**config.mk**
```make
export PLATFORM = asap7
export DESIGN_NAME = booth_r4_seq_mult_p
export DESIGN_NICKNAME = d
export VERILOG_FILES = /design/src/rtl/booth_pkg.sv /design/src/rtl/booth_r4_ppgen.sv /design/src/rtl/booth_r4_seq_mult_p.sv
export SDC_FILE = /design/constraint.sdc
export NUM_CORES = 1
export LEC_CHECK = 0
export ABC_AREA = 1
export BUFFER_PORTS_ARGS = -buffer_cell BUFx2_ASAP7_75t_R
export CORE_MARGIN = 1.5
export CORE_UTILIZATION = 35
export CORNER = BC
export CTS_BUF_LIST = BUFx4_ASAP7_75t_R BUFx8_ASAP7_75t_R
export DETAILED_ROUTE_END_ITERATION = 10
export PLACE_DENSITY = 0.65
export SLEW_MARGIN = 20
export SYNTH_ARGS = -nofsm -noshare
export SYNTH_HDL_FRONTEND = slang
export SYNTH_SLANG_ARGS = --single-unit
```
**constraint.sdc**
```tcl
# times in ps, capacitances in fF
create_clock -name clk -period 495 [get_ports clk]
set_input_delay 99 -clock clk [delete_from_list [all_inputs] [get_ports clk]]
set_output_delay 99 -clock clk [all_outputs]
set_load 3 [all_outputs]
```
**src/rtl/booth_pkg.sv**
```systemverilog
// Shared definitions for the radix-4 Booth serial multiplier: FSM states,
// Booth digit map and derived widths.
package booth_pkg;

  typedef enum logic [1:0] {
    ST_IDLE = 2'd0,
    ST_RUN  = 2'd1,
    ST_DONE = 2'd2
  } state_t;

  typedef enum logic [2:0] {
    DIG_ZERO = 3'd0,
    DIG_POS1 = 3'd1,
    DIG_POS2 = 3'd2,
    DIG_NEG1 = 3'd3,
    DIG_NEG2 = 3'd4
  } digit_t;

  // Radix-4 recoding of the overlapping triplet {b[i+1], b[i], b[i-1]}
  function automatic digit_t booth_digit(input logic [2:0] bits);
    digit_t d;
    case (bits)
      3'b001, 3'b010: d = DIG_POS1;
      3'b011:         d = DIG_POS2;
      3'b100:         d = DIG_NEG2;
      3'b101, 3'b110: d = DIG_NEG1;
      default:        d = DIG_ZERO;
    endcase
    return d;
  endfunction

  // Two extra bits let unsigned operands ride through the signed datapath
  function automatic int unsigned ext_width(input int unsigned w);
    return w + 2;
  endfunction

  function automatic int unsigned iter_count(input int unsigned w);
    return (w + 2) / 2;
  endfunction

endpackage

```
**src/rtl/booth_r4_ppgen.sv**
```systemverilog
// Booth partial-product generator: selects 0, +-A or +-2A (EW+2 bits) for one digit.
module booth_r4_ppgen
  import booth_pkg::*;
#(
  parameter int unsigned EW = 36
) (
  input  logic [2:0]    bits,
  input  logic [EW-1:0] a,
  output logic [EW+1:0] pp_c,
  output logic          cin_c
);

  logic [EW+1:0] a_x1;
  logic [EW+1:0] a_x2;

  assign a_x1 = {{2{a[EW-1]}}, a};
  assign a_x2 = {a[EW-1], a, 1'b0};

  // Negative digits are formed as one's complement plus carry-in
  always_comb begin
    pp_c  = '0;
    cin_c = 1'b0;
    case (booth_digit(bits))
      DIG_POS1: pp_c = a_x1;
      DIG_POS2: pp_c = a_x2;
      DIG_NEG1: begin
        pp_c  = ~a_x1;
        cin_c = 1'b1;
      end
      DIG_NEG2: begin
        pp_c  = ~a_x2;
        cin_c = 1'b1;
      end
      default: ;
    endcase
  end

endmodule

```
**src/rtl/booth_r4_seq_mult_p.sv**
```systemverilog
// Serial radix-4 Booth multiplier, one digit per clock through a single shared adder,
// with signed/unsigned mode and a start/busy/done handshake.
module booth_r4_seq_mult_p
  import booth_pkg::*;
#(
  parameter int unsigned WIDTH = 34
) (
  input  logic               clk,
  input  logic               rst_n,
  input  logic               start,
  input  logic               signed_mode,
  input  logic [WIDTH-1:0]   a,
  input  logic [WIDTH-1:0]   b,
  output logic               busy,
  output logic               done,
  output logic [2*WIDTH-1:0] product
);

  localparam int unsigned EW = ext_width(WIDTH);
  localparam int unsigned N  = iter_count(WIDTH);
  localparam int unsigned CW = $clog2(N + 1);
  localparam int unsigned PW = 2 * EW + 2;

  generate
    if (((WIDTH % 2) != 0) || (WIDTH < 4)) begin : g_bad_width
      $error("booth_r4_seq_mult_p: WIDTH must be even and >= 4");
    end
  endgenerate

  state_t        state;
  logic [CW-1:0] count;
  logic [EW-1:0] a_reg;
  logic [PW-1:0] p_reg;

  logic [EW-1:0] a_ext;
  logic [EW-1:0] b_ext;
  logic [EW:0]   hi;
  logic [EW+1:0] pp;
  logic          cin;
  logic [EW+1:0] sum;
  logic [PW-1:0] p_next;

  assign a_ext = signed_mode ? {{2{a[WIDTH-1]}}, a} : {2'b00, a};
  assign b_ext = signed_mode ? {{2{b[WIDTH-1]}}, b} : {2'b00, b};

  booth_r4_ppgen #(
    .EW(EW)
  ) u_ppgen (
    .bits  (p_reg[2:0]),
    .a     (a_reg),
    .pp_c  (pp),
    .cin_c (cin)
  );

  // Shared adder on the upper accumulator, then arithmetic shift by one digit
  assign hi     = p_reg[PW-1:EW+1];
  assign sum    = {hi[EW], hi} + pp + {{(EW + 1){1'b0}}, cin};
  assign p_next = {sum[EW+1], sum, p_reg[EW:2]};

  always_ff @(posedge clk) begin
    if (!rst_n) begin
      state   <= ST_IDLE;
      count   <= '0;
      a_reg   <= '0;
      p_reg   <= '0;
      product <= '0;
      busy    <= 1'b0;
      done    <= 1'b0;
    end else begin
      done <= 1'b0;
      case (state)
        ST_IDLE, ST_DONE: begin
          if (start) begin
            a_reg <= a_ext;
            p_reg <= {(EW + 1)'(0), b_ext, 1'b0};
            count <= '0;
            busy  <= 1'b1;
            state <= ST_RUN;
          end else begin
            state <= ST_IDLE;
          end
        end
        ST_RUN: begin
          p_reg <= p_next;
          count <= count + CW'(1);
          if (count == CW'(N - 1)) begin
            product <= p_next[2*WIDTH:1];
            done    <= 1'b1;
            busy    <= 1'b0;
            state   <= ST_DONE;
          end
        end
        default: state <= ST_IDLE;
      endcase
    end
  end

endmodule
```
**asap7_excerpts/config.mk**
```make
# Excerpt of asap7/config.mk
# A value set with ?= is a default, which the design's own settings replace.
export DONT_USE_CELLS          = *x1p*_ASAP7* *xp*_ASAP7*
export DONT_USE_CELLS          += SDF* ICG*
export PLACE_DENSITY ?= 0.60
export MIN_ROUTING_LAYER       ?= M2
export MIN_CLK_ROUTING_LAYER   ?= M4
export MAX_ROUTING_LAYER       ?= M7
```
**asap7_excerpts/tech.lef**
```lef
# Excerpt of asap7/lef/asap7_tech_1x_201209.lef
LAYER M2
  TYPE ROUTING ;
  DIRECTION HORIZONTAL ;
  WIDTH 0.018 ;
  PITCH 0.045 0.036 ;
END M2
LAYER M3
  TYPE ROUTING ;
  DIRECTION VERTICAL ;
  PITCH 0.036 ;
  WIDTH 0.018 ;
END M3
LAYER M4
  TYPE ROUTING ;
  DIRECTION HORIZONTAL ;
  PITCH 0.048 ;
  WIDTH 0.024 ;
END M4
LAYER M5
  TYPE ROUTING ;
  DIRECTION VERTICAL ;
  PITCH 0.048 ;
  WIDTH 0.024 ;
END M5
LAYER M6
  TYPE ROUTING ;
  DIRECTION HORIZONTAL ;
  PITCH 0.064 ;
  WIDTH 0.032 ;
END M6
LAYER M7
  TYPE ROUTING ;
  DIRECTION VERTICAL ;
  PITCH 0.064 ;
  WIDTH 0.032 ;
  TYPE ROUTING ;
  DIRECTION VERTICAL ;
END M7
# Excerpt of asap7/lef/asap7sc7p5t_28_R_1x_220121a.lef
SITE asap7sc7p5t
  CLASS CORE ;
  SIZE 0.054 BY 0.270 ;
END asap7sc7p5t
```
**asap7_excerpts/setRC.tcl**
```tcl
# Excerpt of asap7/setRC.tcl
# kohm/um and fF/um, for estimates until the routed wires are extracted.
set_layer_rc -layer M2 -resistance 4.62311E-02 -capacitance 1.84542E-01
set_layer_rc -layer M3 -resistance 3.63251E-02 -capacitance 1.53955E-01
set_layer_rc -layer M4 -resistance 2.03083E-02 -capacitance 1.89434E-01
set_layer_rc -layer M5 -resistance 1.93005E-02 -capacitance 1.71593E-01
set_layer_rc -layer M6 -resistance 1.18619E-02 -capacitance 1.76146E-01
set_layer_rc -layer M7 -resistance 1.25311E-02 -capacitance 1.47030E-01
set_wire_rc -signal -resistance 3.23151E-02 -capacitance 1.73323E-01
set_wire_rc -clock -resistance 5.13971E-02 -capacitance 1.44549E-01
```
**asap7_excerpts/cells.lib**
```liberty
/* Excerpt of the cell library that the flow read, with its values unchanged. Cells: for some kinds
   of gate, the type with the most instances after synthesis of run 1. It also covers part of the
   worst setup path after synthesis of run 1. Some of that path's arcs have their delay table, with
   only the index points near the path's slews and loads. Where several tables fit an arc's edges,
   the slowest sets its delay; tables that set no delay on this path are left out. All files have
   the units and conditions of the first. Other cells, attributes and tables are omitted. */
/* asap7/lib/NLDM/asap7sc7p5t_AO_RVT_FF_nldm_211120.lib.gz */
library (asap7sc7p5t_AO_RVT_FF_nldm_211120) {
  delay_model : table_lookup;
  capacitive_load_unit (1,ff);
  leakage_power_unit : "1pW";
  time_unit : "1ps";
  voltage_unit : "1V";
  nom_temperature : 0;
  nom_voltage : 0.77;
  operating_conditions (PVT_0P77V_0C) {
    process : 1;
    temperature : 0;
    voltage : 0.77;
  }
  lu_table_template (delay_template_7x7_x1) {
    variable_1 : input_net_transition;
    variable_2 : total_output_net_capacitance;
  }
  cell (AO21x1_ASAP7_75t_R) {
    area : 0.08748;
    pin (Y) {
      direction : output;
      function : "(A1 * A2) + (B)";
      max_capacitance : 46.08;
      timing () {
        related_pin : "A1";
        timing_sense : positive_unate;
        timing_type : combinational;
        cell_fall (delay_template_7x7_x1) {
          index_1 ("20, 40");
          index_2 ("0.72, 1.44, 2.88, 5.76");
          values ( \
            "18.6259, 20.8265, 24.6215, 31.5558", \
            "22.8343, 25.0844, 28.9883, 36.0342" \
          );
        }
      }
    }
    pin (A1) {
      direction : input;
      capacitance : 0.620008;
      rise_capacitance : 0.620008;
      fall_capacitance : 0.611597;
    }
    pin (A2) {
      direction : input;
      capacitance : 0.634173;
      rise_capacitance : 0.634173;
      fall_capacitance : 0.634001;
    }
    pin (B) {
      direction : input;
      capacitance : 0.634463;
      rise_capacitance : 0.626818;
      fall_capacitance : 0.634463;
    }
  }
}
/* asap7/lib/NLDM/asap7sc7p5t_INVBUF_RVT_FF_nldm_220122.lib.gz */
library (asap7sc7p5t_INVBUF_RVT_FF_nldm_211120) {
  lu_table_template (delay_template_7x7_x1) {
    variable_1 : input_net_transition;
    variable_2 : total_output_net_capacitance;
  }
  cell (BUFx6f_ASAP7_75t_R) {
    area : 0.1458;
    pin (Y) {
      direction : output;
      function : "A";
      max_capacitance : 184.32;
      timing () {
        related_pin : "A";
        timing_sense : positive_unate;
        timing_type : combinational;
        cell_fall (delay_template_7x7_x1) {
          index_1 ("10, 20");
          index_2 ("2.88, 5.76, 11.52");
          values ( \
            "13.3651, 14.9841, 17.745", \
            "16.4406, 18.0847, 20.795" \
          );
        }
      }
    }
    pin (A) {
      direction : input;
      capacitance : 1.33316;
      rise_capacitance : 1.33316;
      fall_capacitance : 1.32962;
    }
  }
  cell (INVx1_ASAP7_75t_R) {
    area : 0.04374;
    leakage_power () {
      value : 32.6162;
    }
    pin (Y) {
      direction : output;
      function : "!A";
      max_capacitance : 46.08;
    }
    pin (A) {
      direction : input;
      capacitance : 0.683716;
      rise_capacitance : 0.683678;
      fall_capacitance : 0.683716;
    }
  }
}
/* asap7/lib/NLDM/asap7sc7p5t_OA_RVT_FF_nldm_211120.lib.gz */
library (asap7sc7p5t_OA_RVT_FF_nldm_211120) {
  lu_table_template (delay_template_7x7_x1) {
    variable_1 : input_net_transition;
    variable_2 : total_output_net_capacitance;
  }
  cell (OA21x2_ASAP7_75t_R) {
    area : 0.10206;
    pin (Y) {
      direction : output;
      function : "(A1 * B) + (A2 * B)";
      max_capacitance : 92.16;
      timing () {
        related_pin : "A1";
        timing_sense : positive_unate;
        timing_type : combinational;
        cell_fall (delay_template_7x7_x1) {
          index_1 ("5, 10, 20, 40");
          index_2 ("1.44, 2.88");
          values ( \
            "16.9888, 19.4744", \
            "18.0556, 20.5361", \
            "20.2547, 22.7275", \
            "23.7309, 26.284" \
          );
        }
      }
    }
    pin (A1) {
      direction : input;
      capacitance : 0.618357;
      rise_capacitance : 0.61012;
      fall_capacitance : 0.618357;
    }
    pin (A2) {
      direction : input;
      capacitance : 0.64849;
      rise_capacitance : 0.64849;
      fall_capacitance : 0.648421;
    }
    pin (B) {
      direction : input;
      capacitance : 0.636321;
      rise_capacitance : 0.636321;
      fall_capacitance : 0.629252;
    }
  }
  cell (OAI21x1_ASAP7_75t_R) {
    area : 0.11664;
    leakage_power () {
      value : 91.5746;
    }
    pin (Y) {
      direction : output;
      function : "(!A1 * !A2) + (!B)";
      max_capacitance : 46.08;
    }
    pin (A1) {
      direction : input;
      capacitance : 1.23921;
      rise_capacitance : 1.23921;
      fall_capacitance : 1.22492;
    }
    pin (A2) {
      direction : input;
      capacitance : 1.07892;
      rise_capacitance : 1.07761;
      fall_capacitance : 1.07892;
    }
    pin (B) {
      direction : input;
      capacitance : 1.37889;
      rise_capacitance : 1.37827;
      fall_capacitance : 1.37889;
    }
  }
}
/* asap7/lib/NLDM/asap7sc7p5t_SIMPLE_RVT_FF_nldm_211120.lib.gz */
library (asap7sc7p5t_SIMPLE_RVT_FF_nldm_250407) {
  lu_table_template (delay_template_7x7) {
    variable_1 : input_net_transition;
    variable_2 : total_output_net_capacitance;
  }
  cell (AND2x2_ASAP7_75t_R) {
    area : 0.08748;
    pin (Y) {
      direction : output;
      function : "(A * B)";
      max_capacitance : 92.16;
      timing () {
        related_pin : "A";
        timing_sense : positive_unate;
        timing_type : combinational;
        cell_fall (delay_template_7x7) {
          index_1 ("10, 20, 40");
          index_2 ("1.44, 2.88");
          values ( \
            "16.4898, 18.7461", \
            "19.8157, 22.0731", \
            "25.0816, 27.4386" \
          );
        }
      }
    }
    pin (A) {
      direction : input;
      capacitance : 0.565527;
      rise_capacitance : 0.565527;
      fall_capacitance : 0.554236;
    }
    pin (B) {
      direction : input;
      capacitance : 0.577011;
      rise_capacitance : 0.576139;
      fall_capacitance : 0.577011;
    }
  }
  cell (FAx1_ASAP7_75t_R) {
    area : 0.20412;
    pin (CON) {
      direction : output;
      function : "(!A * !B) + (!A * !CI) + (!B * !CI)";
      max_capacitance : 46.08;
      timing () {
        related_pin : "CI";
        timing_sense : negative_unate;
        timing_type : combinational;
        when : "(!A * B)";
        cell_rise (delay_template_7x7) {
          index_1 ("5, 10, 20");
          index_2 ("1.44, 2.88, 5.76, 11.52");
          values ( \
            "17.357, 24.9282, 39.8634, 69.5852", \
            "18.8075, 26.4331, 41.4159, 71.1427", \
            "21.8717, 29.5052, 44.5427, 74.3594" \
          );
        }
      }
    }
    pin (SN) {
      direction : output;
      function : "(A * B * !CI) + (A * !B * CI) + (!A * B * CI) + (!A * !B * !CI)";
      max_capacitance : 46.08;
    }
    pin (A) {
      direction : input;
      capacitance : 2.04328;
      rise_capacitance : 2.04328;
      fall_capacitance : 2.0414;
    }
    pin (B) {
      direction : input;
      capacitance : 2.24198;
      rise_capacitance : 2.23871;
      fall_capacitance : 2.24198;
    }
    pin (CI) {
      direction : input;
      capacitance : 1.65129;
      rise_capacitance : 1.64904;
      fall_capacitance : 1.65129;
    }
  }
  cell (NAND2x1_ASAP7_75t_R) {
    area : 0.08748;
    cell_leakage_power : 73.0228;
    leakage_power () {
      value : 73.0228;
    }
    pin (Y) {
      direction : output;
      function : "(!A) + (!B)";
      max_capacitance : 46.08;
      timing () {
        related_pin : "A";
        timing_sense : negative_unate;
        timing_type : combinational;
        cell_fall (delay_template_7x7) {
          index_1 ("10, 20, 40");
          index_2 ("1.44, 2.88, 5.76");
          values ( \
            "8.19198, 11.166, 17.006", \
            "9.55224, 12.9468, 19.0134", \
            "11.3913, 15.4823, 22.4075" \
          );
        }
      }
    }
    pin (A) {
      direction : input;
      capacitance : 1.07898;
      rise_capacitance : 1.07898;
      fall_capacitance : 1.04531;
    }
    pin (B) {
      direction : input;
      capacitance : 1.08055;
      rise_capacitance : 1.07894;
      fall_capacitance : 1.08055;
    }
  }
}
/* asap7/lib/NLDM/asap7sc7p5t_SEQ_RVT_FF_nldm_220123.lib */
library (asap7sc7p5t_SEQ_RVT_FF_nldm_220123) {
  cell (DFFHQNx1_ASAP7_75t_R) {
    area : 0.2916;
    leakage_power () {
      value : 150.698;
    }
    pin (QN) {
      direction : output;
      function : "IQN";
      max_capacitance : 46.08;
    }
    pin (CLK) {
      direction : input;
      capacitance : 0.52201;
      rise_capacitance : 0.517449;
      fall_capacitance : 0.52201;
    }
    pin (D) {
      direction : input;
      capacitance : 0.62135;
      rise_capacitance : 0.62135;
      fall_capacitance : 0.619256;
    }
    ff (IQN,IQNN) {
      clocked_on : "CLK";
      next_state : "!D";
    }
  }
}
```
Use of the excerpt's cells after synthesis of run 1
{"cell_type": "INVx1", "n": 281, "total_area_um2": 12.291}
{"cell_type": "NAND2x1", "n": 214, "total_area_um2": 18.721}
{"cell_type": "OAI21x1", "n": 185, "total_area_um2": 21.578}
{"cell_type": "DFFHQNx1", "n": 184, "total_area_um2": 53.654}
{"cell_type": "OA21x2", "n": 97, "total_area_um2": 9.900}
{"cell_type": "AND2x2", "n": 75, "total_area_um2": 6.561}
{"cell_type": "AO21x1", "n": 49, "total_area_um2": 4.287}
{"cell_type": "BUFx6f", "n": 3, "total_area_um2": 0.437}
{"cell_type": "FAx1", "n": 2, "total_area_um2": 0.408}
{"cell_type": "other types (30)", "n": 567, "total_area_um2": 65.391}
{"cell_type": "all cells", "n": 1657, "total_area_um2": 193.229}

Worst setup path after synthesis of run 1, arc by arc
No wires, ideal clock.
{"block": "synth_path_start", "kind": "flip-flop to flip-flop", "launch_clk_at_ps": 0.0}
{"cell_type": "DFFHQNx1", "pins": "CLK -> QN", "edge_in_out": "rise -> fall", "input_transition_ps": 0.0, "output_load_fF": 1.33, "arc_delay_ps": 33.7}
{"cell_type": "BUFx6f", "pins": "A -> Y", "edge_in_out": "fall -> fall", "input_transition_ps": 16.7, "output_load_fF": 7.85, "arc_delay_ps": 18.0}
{"cell_type": "AND2x2", "pins": "A -> Y", "edge_in_out": "fall -> fall", "input_transition_ps": 10.3, "output_load_fF": 1.77, "arc_delay_ps": 17.1}
{"cell_type": "BUFx3", "pins": "A -> Y", "edge_in_out": "fall -> fall", "input_transition_ps": 8.1, "output_load_fF": 10.87, "arc_delay_ps": 21.8}
{"cell_type": "BUFx3", "pins": "A -> Y", "edge_in_out": "fall -> fall", "input_transition_ps": 20.9, "output_load_fF": 11.64, "arc_delay_ps": 26.3}
{"cell_type": "OA21x2", "pins": "A1 -> Y", "edge_in_out": "fall -> fall", "input_transition_ps": 22.3, "output_load_fF": 0.62, "arc_delay_ps": 19.2}
{"cell_type": "OA21x2", "pins": "A1 -> Y", "edge_in_out": "fall -> fall", "input_transition_ps": 6.7, "output_load_fF": 1.65, "arc_delay_ps": 17.7}
{"cell_type": "FAx1", "pins": "CI -> CON", "edge_in_out": "fall -> rise", "input_transition_ps": 8.8, "output_load_fF": 3.23, "arc_delay_ps": 27.9}
{"cell_type": "INVx1", "pins": "A -> Y", "edge_in_out": "rise -> fall", "input_transition_ps": 55.8, "output_load_fF": 1.65, "arc_delay_ps": 15.3}
{"cell_type": "FAx1", "pins": "CI -> CON", "edge_in_out": "fall -> rise", "input_transition_ps": 19.6, "output_load_fF": 1.77, "arc_delay_ps": 23.5}
{"cell_type": "INVx1", "pins": "A -> Y", "edge_in_out": "rise -> fall", "input_transition_ps": 37.3, "output_load_fF": 1.38, "arc_delay_ps": 12.3}
{"cell_type": "OAI21x1", "pins": "B -> Y", "edge_in_out": "fall -> rise", "input_transition_ps": 15.2, "output_load_fF": 1.10, "arc_delay_ps": 7.5}
{"cell_type": "NOR2x1", "pins": "B -> Y", "edge_in_out": "rise -> fall", "input_transition_ps": 16.3, "output_load_fF": 2.18, "arc_delay_ps": 12.6}
{"cell_type": "NAND2x1", "pins": "B -> Y", "edge_in_out": "fall -> rise", "input_transition_ps": 17.9, "output_load_fF": 2.18, "arc_delay_ps": 14.4}
{"cell_type": "NAND2x1", "pins": "A -> Y", "edge_in_out": "rise -> fall", "input_transition_ps": 21.3, "output_load_fF": 2.08, "arc_delay_ps": 11.2}
{"cell_type": "NAND2x1", "pins": "B -> Y", "edge_in_out": "fall -> rise", "input_transition_ps": 15.3, "output_load_fF": 2.17, "arc_delay_ps": 13.6}
{"cell_type": "AOI21x1", "pins": "A2 -> Y", "edge_in_out": "rise -> fall", "input_transition_ps": 18.9, "output_load_fF": 3.11, "arc_delay_ps": 13.6}
{"cell_type": "AO21x1", "pins": "A1 -> Y", "edge_in_out": "fall -> fall", "input_transition_ps": 20.8, "output_load_fF": 1.66, "arc_delay_ps": 21.6}
{"cell_type": "AND2x2", "pins": "A -> Y", "edge_in_out": "fall -> fall", "input_transition_ps": 11.9, "output_load_fF": 2.16, "arc_delay_ps": 18.2}
{"cell_type": "OAI21x1", "pins": "A2 -> Y", "edge_in_out": "fall -> rise", "input_transition_ps": 9.0, "output_load_fF": 1.38, "arc_delay_ps": 10.3}
{"cell_type": "OAI21x1", "pins": "B -> Y", "edge_in_out": "rise -> fall", "input_transition_ps": 16.6, "output_load_fF": 0.62, "arc_delay_ps": 8.8}
{"block": "synth_path_end", "t_arrival_ps": 364.7, "required_time_ps": 483.8, "slack_ps": 119.0}

==> results.txt, run 1 <==
Status: finished, final reports clean
WL M3: 2.143 mm
Hold EP: product[53]
Slew HR: 0.3321
Clock buffer count from CTS: 17
Critical Path Stages: 16
CP required: 534 ps
Clock sink count: 184
Cell chain of the critical path: AND2x2 > BUFx3 > NOR2x1 > NOR2x1 > AOI21x1 > NOR2x1 > XOR2x2 > NOR2x1 > NAND2x1 > NOR2x1 > AND2x2 > INVx1 > AOI21x1 > NOR3x1 > OAI21x1 > AOI21x1
Max clock buf depth: 2
DR pass1 iterations: 3
Register-to-Register Path Depth: 16
RePlAce Congestion: 0.5756
Drt wl/cell: 2.438 microns
Largest register FFs: 72
Worst hold margin: 35.18 ps
Layout cell share with drive strength beyond 1: 0.2554
Area grow syn2layout: 8.458%
Cell taking the most area after synthesis: DFFHQNx1
Mean post-synth cell area: 0.1166 sq um
Fin crit period: 413.2 ps
Post-route ant nets: 0
GRT Residual Overflow: 0
Root buf cell: BUFx8
Pwr/cell area: 7781 nW/um^2
DRC viols: 0
CP Launch Type: register
Sequential area share after synthesis: 0.2777
Clock-pin slew on the worst setup and hold paths: 16 ps
CP Max Fanout: 20
Die Wd: 26.50 microns
Hold depth: 1
Critical path class: reg2reg
Ant diodes: 0
H-tree levels: 4
Area contributors post-synth: DFFHQNx1, OAI21x1, NAND2x1, AOI21x1, INVx1
Pre-CTS setup slack: 92.76 ps
Vias in the first global route: 12.79k
Cell Area, Synth: 193.2 sq um
Vias/cell: 7.329
Reported leakage power: 132.2 nW
R2r startpoint: p_reg[1]
Pin count of the biggest net entering global routing: 82
Buffers on Ports: 141
Post-Syn Instances: 1657
Unrepaired setup endpoints after global routing: no
Worst min-delay path class: reg2reg
Buffers and inverters on the worst path: 2
Starting DRT DRC Count: 209
Die footprint: 702.0 sq um
Crit-path max cell delay: 62 ps
Final #Nets: 1835
Hold Violations, Final: 0
Post-DP HPWL: 3.745 mm
Final wirelength: 4.744 mm
CTS tree: done
Top-area cell type share of the netlist area: 0.2777
First-pass GRT wire length: 7.154 mm
I/O pin count: 142
Row cnt: 86
Clock skew: 6.985 ps
Starting Density: 0.3551
Setup ws final: 81.82 ps
Overall routing resource usage: 0.08166
Setup TNS: 0 ps
Seq cells post-synth: 184
M2 WL: 1.937 mm
FF-to-FF setup slack: 82 ps
Actual slew at the worst max-slew pin: 213.7 ps
Uppermost layer routed: M5
RR Endpoint: p_reg[66]
Cts hold-fix bufs: 0
Finish-stage setup viols: 0
Max Slew Vio Count: 0
Core Area: 544.2 sq um
Total number of yosys warnings: 1
Tcrit/Tclk final: 0.8347
CP most frequent cell: NOR2x1
Max_cap viols: 0
Post_cts resized: 0
Via count: 14.26k
Die Y: 26.50 microns
Fillers: 2660
Worst Min Path Start: product[53]
Clk Latency, worst-skew pair: 57 ps
Synthesized Nets: 1731
Critical path's slowest cell: DFFHQNx1
Netlist cell types: 39
Worst endpoint data arrival time: 453 ps
Max IR drop VDD: 2.233 mV
Routed wl M4: 531 microns
Delay-heaviest family, CP: simple AND/OR/NAND/NOR gates
Setup bufs post-CTS: 0
Crit. End Element: register
Fmax: 2420 MHz
==> per-stage QoR <==
step	instances	instance area, sq um	power [mW]	utilization
floorplan	1657	193.2	1.138	-
global placement	1914	204.0	1.200	0.3748
detailed placement	1914	204.0	1.204	0.3748
CTS	1946	209.6	1.636	0.3851
global route	1946	209.6	1.680	0.3851
finish	1946	209.6	1.631	0.3851
==> cells in the mapped netlist (all sizes together) <==
| library cell | instances |
|---|---|
| OR2 | 3 |
| OAI22 | 3 |
| OAI21 | 185 |
| NOR3 | 13 |
| MAJ | 1 |
| XOR2 | 45 |
| INV | 286 |
| NAND2 | 229 |
| NOR2 | 123 |
| AO32 | 44 |
| BUF | 77 |
| OR3 | 2 |
| OA21 | 97 |
| AOI221 | 1 |
| AND3 | 13 |
| AO22 | 54 |
| DFFHQN | 184 |
| FA | 2 |
| OR5 | 1 |
| AOI21 | 122 |
| NAND3 | 35 |
| XNOR2 | 2 |
| AOI211 | 2 |
| AND2 | 75 |
| AO21 | 49 |
| OA211 | 9 |
==> layout make-up <==
class | instances | area (sq um) | area share
Clock buffer | 19 | 3.251 | 0.01551
Multi-Input combinational cell | 1110 | 120.5 | 0.5751
Sequential cell | 184 | 53.65 | 0.2560
Clock inverter | 13 | 2.347 | 0.01120
Inverter | 286 | 12.61 | 0.06018
Timing Repair Buffer | 162 | 12.17 | 0.05809
Tap cell | 172 | 5.016 | 0.02393
==> how the worst max path moves through the flow <==
stage | startpoint | endpoint | slack [ps]
finish | p_reg[1] | p_reg[66] | 82
global route | p_reg[1] | p_reg[66] | 69
CTS | p_reg[1] | p_reg[66] | 88
detailed placement | p_reg[0] | product[67] | 93
global placement | p_reg[0] | product[67] | 96
floorplan | p_reg[0] | product[56] | 119
==> cell usage in the layout, fill, tap and decap left out, types with 53 or more instances in the layout <==
cell,n
AO22x1,53
AOI21x1,122
BUFx2,141
DFFHQNx1,184
INVx1,281
AND2x2,75
OA21x2,97
OAI21x1,185
NAND2x1,214
NOR2x1,116
==> where the power goes <==
part           total (mW)  leakage, nW  switching (mW)  internal [mW]
clock network       0.442         4.12           0.248          0.195
registers           0.626         30.1          0.0293          0.597
logic               0.562         98.0           0.346          0.216
total                1.63          132           0.623           1.01
==> per-layer routing <==
metal	GRT usage	vias up
M5	0.02053	0
M6	0	0
M2	0.1939	7728
M3	0.1513	824
M1	-	5611
M7	0	-
M4	0.03352	99
==> kinds of logic after synthesis <==
group,after synthesis,synth area share
AOI/OAI and AO/OA,566,0.3326
xor gates and xnor gates,47,0.03916
adders and majority gates,3,0.002792
buffers and inverters,363,0.09892
and+or+nand+nor,494,0.2488
DFF,184,0.2777
==> worst register-to-register path, stage by stage, from the launching register on <==
cell and delay [ps]:
DFFHQNx1 62, AND2x2 40, BUFx3 40, NOR2x1 49, NOR2x1 20, AOI21x1 13, NOR2x1 16, XOR2x2 32
NOR2x1 17, NAND2x1 19, NOR2x1 14, AND2x2 21, INVx1 8, AOI21x1 9, NOR3x1 16, OAI21x1 10
AOI21x1 12
No activity file was read; power rests on OpenSTA's default activity.
==> run 2: changes to the inputs <==
==> constraint.sdc (replaced) <==
# times in ps, capacitances in fF
create_clock -name clk -period 415 [get_ports clk]
set_input_delay 83 -clock clk [delete_from_list [all_inputs] [get_ports clk]]
set_output_delay 83 -clock clk [all_outputs]
set_load 3 [all_outputs]
==> run 2 against run 1 <==
  * Wire length increased by 0.23%
  * Utilization increased by 0.25 points
  * Power increased by 20%
  * Setup slack got worse by 58 ps
  * Non-clock buffer count increased by 7
  * Critical path depth unchanged
  * Global-route usage about the same
  * Combinational power increased by 19%
  * Fmax increased by 5.7%
  * Clock power increased by 23%
  * Final cell count increased by 0.36%
  * Critical path type unchanged
  * Critical endpoint unchanged
  * Highest routed layer unchanged
==> results.txt, run 2 (synthesis gave the netlist of run 1 again) <==
Die footprint: 702.0 sq um (unchanged)
Setup bufs post-CTS: 0 (unchanged)
Drt wl/cell: 2.435 microns (-0.13%)
CP Max Fanout: 20 (unchanged)
Starting Density: 0.3551 (unchanged)
GRT Residual Overflow: 0 (unchanged)
Post-route ant nets: 0 (unchanged)
Most frequent cells in the layout: INVx1, NAND2x1, OAI21x1, DFFHQNx1, BUFx2
RePlAce Congestion: 0.6140 (+6.7%)
Core Area: 544.2 sq um (unchanged)
Area grow syn2layout: 9.175%
Die Wd: 26.50 microns (unchanged)
Final Cell Area: 211.0 sq um (+0.66%)
Clock buffer count from CTS: 17 (unchanged)
CP Launch Type: register
DRC viols: 0 (unchanged)
Starting DRT DRC Count: 277 (+33%)
First-pass GRT wire length: 7.241 mm (+1.2%)
Post_cts resized: 0 (unchanged)
Largest register FFs: 72 (unchanged)
Setup TNS: 0 ps (unchanged)
Vias in the first global route: 12.95k (+1.2%)
Root buf cell: BUFx8
Finish-stage setup viols: 0 (unchanged)
Fin crit period: 390.9 ps (-22.26 ps)
Final wirelength: 4.755 mm (+0.23%)
Pin count of the biggest net entering global routing: 81 (-1.2%)
Final #Nets: 1842 (+0.38%)
Dpl cells: 1921 (+0.37%)
Status: finished, final reports clean
Row cnt: 86 (unchanged)
Pwr/cell area: 9281 nW/um^2 (+19%)
Fmax: 2558 MHz (+5.7%)
Reported leakage power: 133.4 nW (+0.88%)
Worst endpoint data arrival time: 430 ps (-23 ps)
Hold Violations, Final: 0 (unchanged)
Cts hold-fix bufs: 0 (unchanged)
CTS tree: done
Max IR drop VDD: 3.584 mV (+61%)
Clock-pin slew on the worst setup and hold paths: 19 ps (+3 ps)
Layout cell share with drive strength beyond 1: 0.2583 (+0.002927)
Critical path class: reg2reg
Clk Latency, worst-skew pair: 54 ps (-3 ps)
Overall routing resource usage: 0.08187 (+0.0002153)
Buffers on Ports: 141 (unchanged)
Clock sink count: 184 (unchanged)
H-tree levels: 4 (unchanged)
Placed cell area: 204.6 sq um (+0.33%)
Tcrit/Tclk final: 0.9420 (+0.1073)
Leading cell type in the layout, fill and taps excluded: INVx1
Max_cap viols: 0 (unchanged)
Die Y: 26.50 microns (unchanged)
Via count: 14.42k (+1.1%)
Overall power: 1.958 mW (+20%)
Final cell count without fillers: 1953 (+0.36%)
Max Slew Vio Count: 0 (unchanged)
CP required: 454 ps (-81 ps)
Worst min-delay path class: reg2reg
DR pass1 iterations: 4 (+1)
Unrepaired setup endpoints after global routing: no
Post-DP HPWL: 3.800 mm (+1.5%)
Crit. End Element: register
Clock skew: 5.474 ps (-1.511 ps)
Slew HR: 0.3018 (-0.03032)
Actual slew at the worst max-slew pin: 223.4 ps (+9.703 ps)
I/O pin count: 142 (unchanged)
Max clock buf depth: 2 (unchanged)
Ant diodes: 0 (unchanged)
Vias/cell: 7.381 (+0.71%)
-- run 2: final cells by class --
type / instances / area [sq um]
well taps: 172 / 5.016
multi-input cells: 1110 / 120.5
inverters: 286 / 12.61
flip-flops and latches: 184 / 53.65
repair buffers: 169 / 12.85
clock buffers: 18 / 3.149
clock inverters: 14 / 3.164
fillers: 2601 / 333.2
-- run 2: path summary, 6_finish.rpt --
check / to / start / slack (ps) / cells after the start
hold reg to reg: product[64] / product[64] / 35 / 1
setup / recovery: p_reg[66] / p_reg[0] / 24 / 16
hold / removal: product[64] / product[64] / 35 / 1
setup reg to reg: p_reg[66] / p_reg[0] / 24 / 16
-- run 2: routing by layer --
| metal | GRT usage | wire, microns | vias to the layer above |
|---|---|---|---|
| M1 | - | - | 5626 |
| M2 | 0.1966 | 1929 | 7824 |
| M3 | 0.1548 | 2176 | 854 |
| M4 | 0.02799 | 505 | 111 |
| M5 | 0.01968 | 143 | 0 |
| M6 | 0 | 0 | 0 |
| M7 | 0 | 0 | - |
-- run 2: power by group --
part	switching, mW	internal, mW	leakage, nW
sequential	0.0351	0.711	30.1
clock	0.309	0.232	4.27
combinational	0.411	0.259	99.0
total	0.756	1.20	133
-- run 2: stage by stage --
stage	util	hold WS (ps)	worst slack, ps
after floorplan	-	34.02	39.03
after global placement	0.3761	35.00	37.23
after detailed placement	0.3761	35.87	34.57
after CTS	0.3877	36.11	32.12
after global routing	0.3877	37.11	12.47
final	0.3877	35.47	24.07
-- run 2: worst max-delay path, cell delays in order, from the launching register on --
cell      delay [ps]
DFFHQNx1          61
AND2x2            41
BUFx6f            28
NOR2x1            33
NOR2x1            15
AOI21x1           16
NOR2x1            16
XOR2x2            32
NOR2x1            16
NAND2x1           19
NOR2x1            14
AND2x2            21
INVx1              8
AOI21x1            8
NOR3x1            15
OAI21x1           10
AOI21x1           11
==> run 3: changes to the inputs <==
--- a/config.mk
+++ b/config.mk
@@ -13,6 +13,7 @@
 export CTS_BUF_LIST = BUFx4_ASAP7_75t_R BUFx8_ASAP7_75t_R
 export DETAILED_ROUTE_END_ITERATION = 10
 export PLACE_DENSITY = 0.65
+export REMOVE_ABC_BUFFERS = 1
 export SLEW_MARGIN = 20
 export SYNTH_ARGS = -nofsm -noshare
 export SYNTH_HDL_FRONTEND = slang
==> constraint.sdc (replaced) <==
# times in ps, capacitances in fF
create_clock -name clk -period 387 [get_ports clk]
set_input_delay 77.4 -clock clk [delete_from_list [all_inputs] [get_ports clk]]
set_output_delay 77.4 -clock clk [all_outputs]
set_load 3 [all_outputs]
==> run 3 against run 2 <==
  * Hold slack got worse by 1.3 ps
  * First-iteration DRC count fell by 36%
  * Sequential cell count is the same
  * Setup slack got worse by 7.8 ps
  * Critical path type unchanged
  * Clock power grew 3.7%
  * Non-clock buffer count is 7 higher
==> results.txt, run 3 (synthesis gave the netlist of run 1 again) <==
Max Slew Vio Count: 0 (unchanged)
Max_cap viols: 0 (unchanged)
Clock-pin slew on the worst setup and hold paths: 16 ps (-4 ps)
Root buf cell: BUFx8
Critical path class: reg2reg
Final Cell Area: 211.7 sq um (+0.33%)
Max clock buf depth: 2 (unchanged)
Vias in the first global route: 13.11k (+1.3%)
Vias/cell: 7.296 (-1.2%)
Clock skew: 7.508 ps (+2.034 ps)
Fillers: 2698 (+3.7%)
I/O pin count: 142 (unchanged)
DRC viols: 0 (unchanged)
Int Pwr: 1.287 mW (+7.0%)
Cts hold-fix bufs: 0 (unchanged)
Worst Min Path Start: a[5]
CTS tree: done
H-tree levels: 4 (unchanged)
Status: finished, final reports clean
R2r startpoint: p_reg[2]
Clock sink count: 184 (unchanged)
Actual slew at the worst max-slew pin: 153.9 ps (-69.53 ps)
Core Area: 544.2 sq um (unchanged)
Die Y: 26.50 microns (unchanged)
Setup bufs post-CTS: 0 (unchanged)
Hold Violations, Final: 0 (unchanged)
Reported leakage power: 134.2 nW (+0.67%)
Worst min-delay path class: in2reg
Largest register FFs: 72 (unchanged)
Clock buffer count from CTS: 17 (unchanged)
Die Wd: 26.50 microns (unchanged)
Pwr/cell area: 9845 nW/um^2 (+6.1%)
Area grow syn2layout: 9.537%
Dpl cells: 1928 (+0.36%)
Starting Density: 0.3551 (unchanged)
Most frequent cells in the layout: INVx1, NAND2x1, OAI21x1, DFFHQNx1, BUFx2
Unrepaired setup endpoints after global routing: no
Final wirelength: 4.818 mm (+1.3%)
CP Launch Point: p_reg[2]
Post_cts resized: 0 (unchanged)
Multi-input combinational cell area: 120.5 sq um (about the same)
Seq pwr share: 0.384 (+0.003)
RePlAce Congestion: 0.5991 (-2.4%)
First-pass GRT wire length: 7.335 mm (+1.3%)
Final #Nets: 1849 (+0.38%)
Overall routing resource usage: 0.08349 (+0.001617)
Register area: 53.68 sq um (about the same)
Worst endpoint data arrival time: 411 ps (-19 ps)
Switching portion of total power: 0.3825 (-0.003397)
Row cnt: 86 (unchanged)
Ant diodes: 0 (unchanged)
Post-DP HPWL: 3.761 mm (-1.0%)
Overall power: 2.084 mW (+6.4%)
Crit. End Element: register
Clock power share: 0.270 (-0.007)
Max IR drop VDD: 2.739 mV (-24%)
Clk Latency, worst-skew pair: 57 ps (+3 ps)
Fmax: 2697 MHz (+5.5%)
Drt wl/cell: 2.458 microns (+0.96%)
Starting DRT DRC Count: 176 (-36%)
Fin crit period: 370.7 ps (-20.21 ps)
Pin count of the biggest net entering global routing: 69 (-15%)
Comb pwr share: 0.346 (+0.004)
CP required: 427 ps (-27 ps)
Buffers on Ports: 141 (unchanged)
Finish-stage setup viols: 0 (unchanged)
Switching pwr: 0.7971 mW (+5.5%)
Via count: 14.30k (-0.80%)
GRT Residual Overflow: 0 (unchanged)
Die footprint: 702.0 sq um (unchanged)
Post-route ant nets: 0 (unchanged)
Tcrit/Tclk final: 0.9579 (+0.01593)
Placed cell area: 205.5 sq um (+0.42%)
Leading cell type in the layout, fill and taps excluded: INVx1
DR pass1 iterations: 5 (+1)
CP Launch Type: register
Final cell count without fillers: 1960 (+0.36%)
Slew HR: 0.5191 (+0.2173)
Setup TNS: 0 ps (unchanged)
CP Max Fanout: 15 (-25%)
Layout cell share with drive strength beyond 1: 0.2629 (+0.004582)
[run 3: stage by stage]
| step | utilization | hold WS (ps) | setup WS [ps] |
|---|---|---|---|
| after floorplan | - | 34.10 | -60.58 |
| after global routing | 0.3889 | 28.55 | 2.713 |
| final | 0.3889 | 34.14 | 16.28 |
| after CTS | 0.3889 | 33.79 | 10.52 |
| after global placement | 0.3776 | 35.12 | 20.57 |
| after detailed placement | 0.3776 | 35.22 | 15.17 |
[run 3: final timing paths]
| path | slack, ps | to | cells past startpoint |
|---|---|---|---|
| min | 34 | a_reg[5] | 2 |
| min reg2reg | 35 | product[59] | 1 |
| max | 16 | p_reg[51] | 16 |
| max reg2reg | 16 | p_reg[51] | 16 |
[run 3: final cells by class]
type,instances,share of cell area
flip-flops and latches,184,0.2536
well taps,172,0.02370
clock inverters,14,0.01405
inverters,286,0.05959
clock buffers,18,0.01488
repair buffers,176,0.06468
multi-input cells,1110,0.5695
[run 3: critical path, cell delays in order, from the launching register on]
cell      delay [ps]
DFFHQNx1          54
BUFx3             32
NAND2x2           13
BUFx6f            22
NAND2x2           13
OAI21x1           13
AOI21x1           19
INVx1             10
NAND2x1           20
NOR2x2            17
NAND2x1           25
NOR3x1            23
OR2x2             26
NAND2x2           11
AND3x4            21
OAI21x1            9
AOI21x1           12
[run 3: routing by layer]
layer / share of wire / routed length (microns) / GRT usage / vias to the layer above
M4: 0.10 / 491 / 0.03577 / 101
M7: 0 / 0 / 0 / -
M1: - / - / - / 5640
M6: 0 / 0 / 0 / 0
M2: 0.39 / 1878 / 0.1843 / 7819
M3: 0.48 / 2306 / 0.1655 / 736
M5: 0.029 / 141 / 0.02070 / 4
[run 3: power groups by stage]
stage	clock [mW]	sequential, mW	combinational, mW
floorplan	0	0.822	0.612
global placement	0	0.826	0.715
detailed placement	0	0.826	0.718
CTS	0.572	0.801	0.720
global route	0.594	0.802	0.751
finish	0.562	0.801	0.721
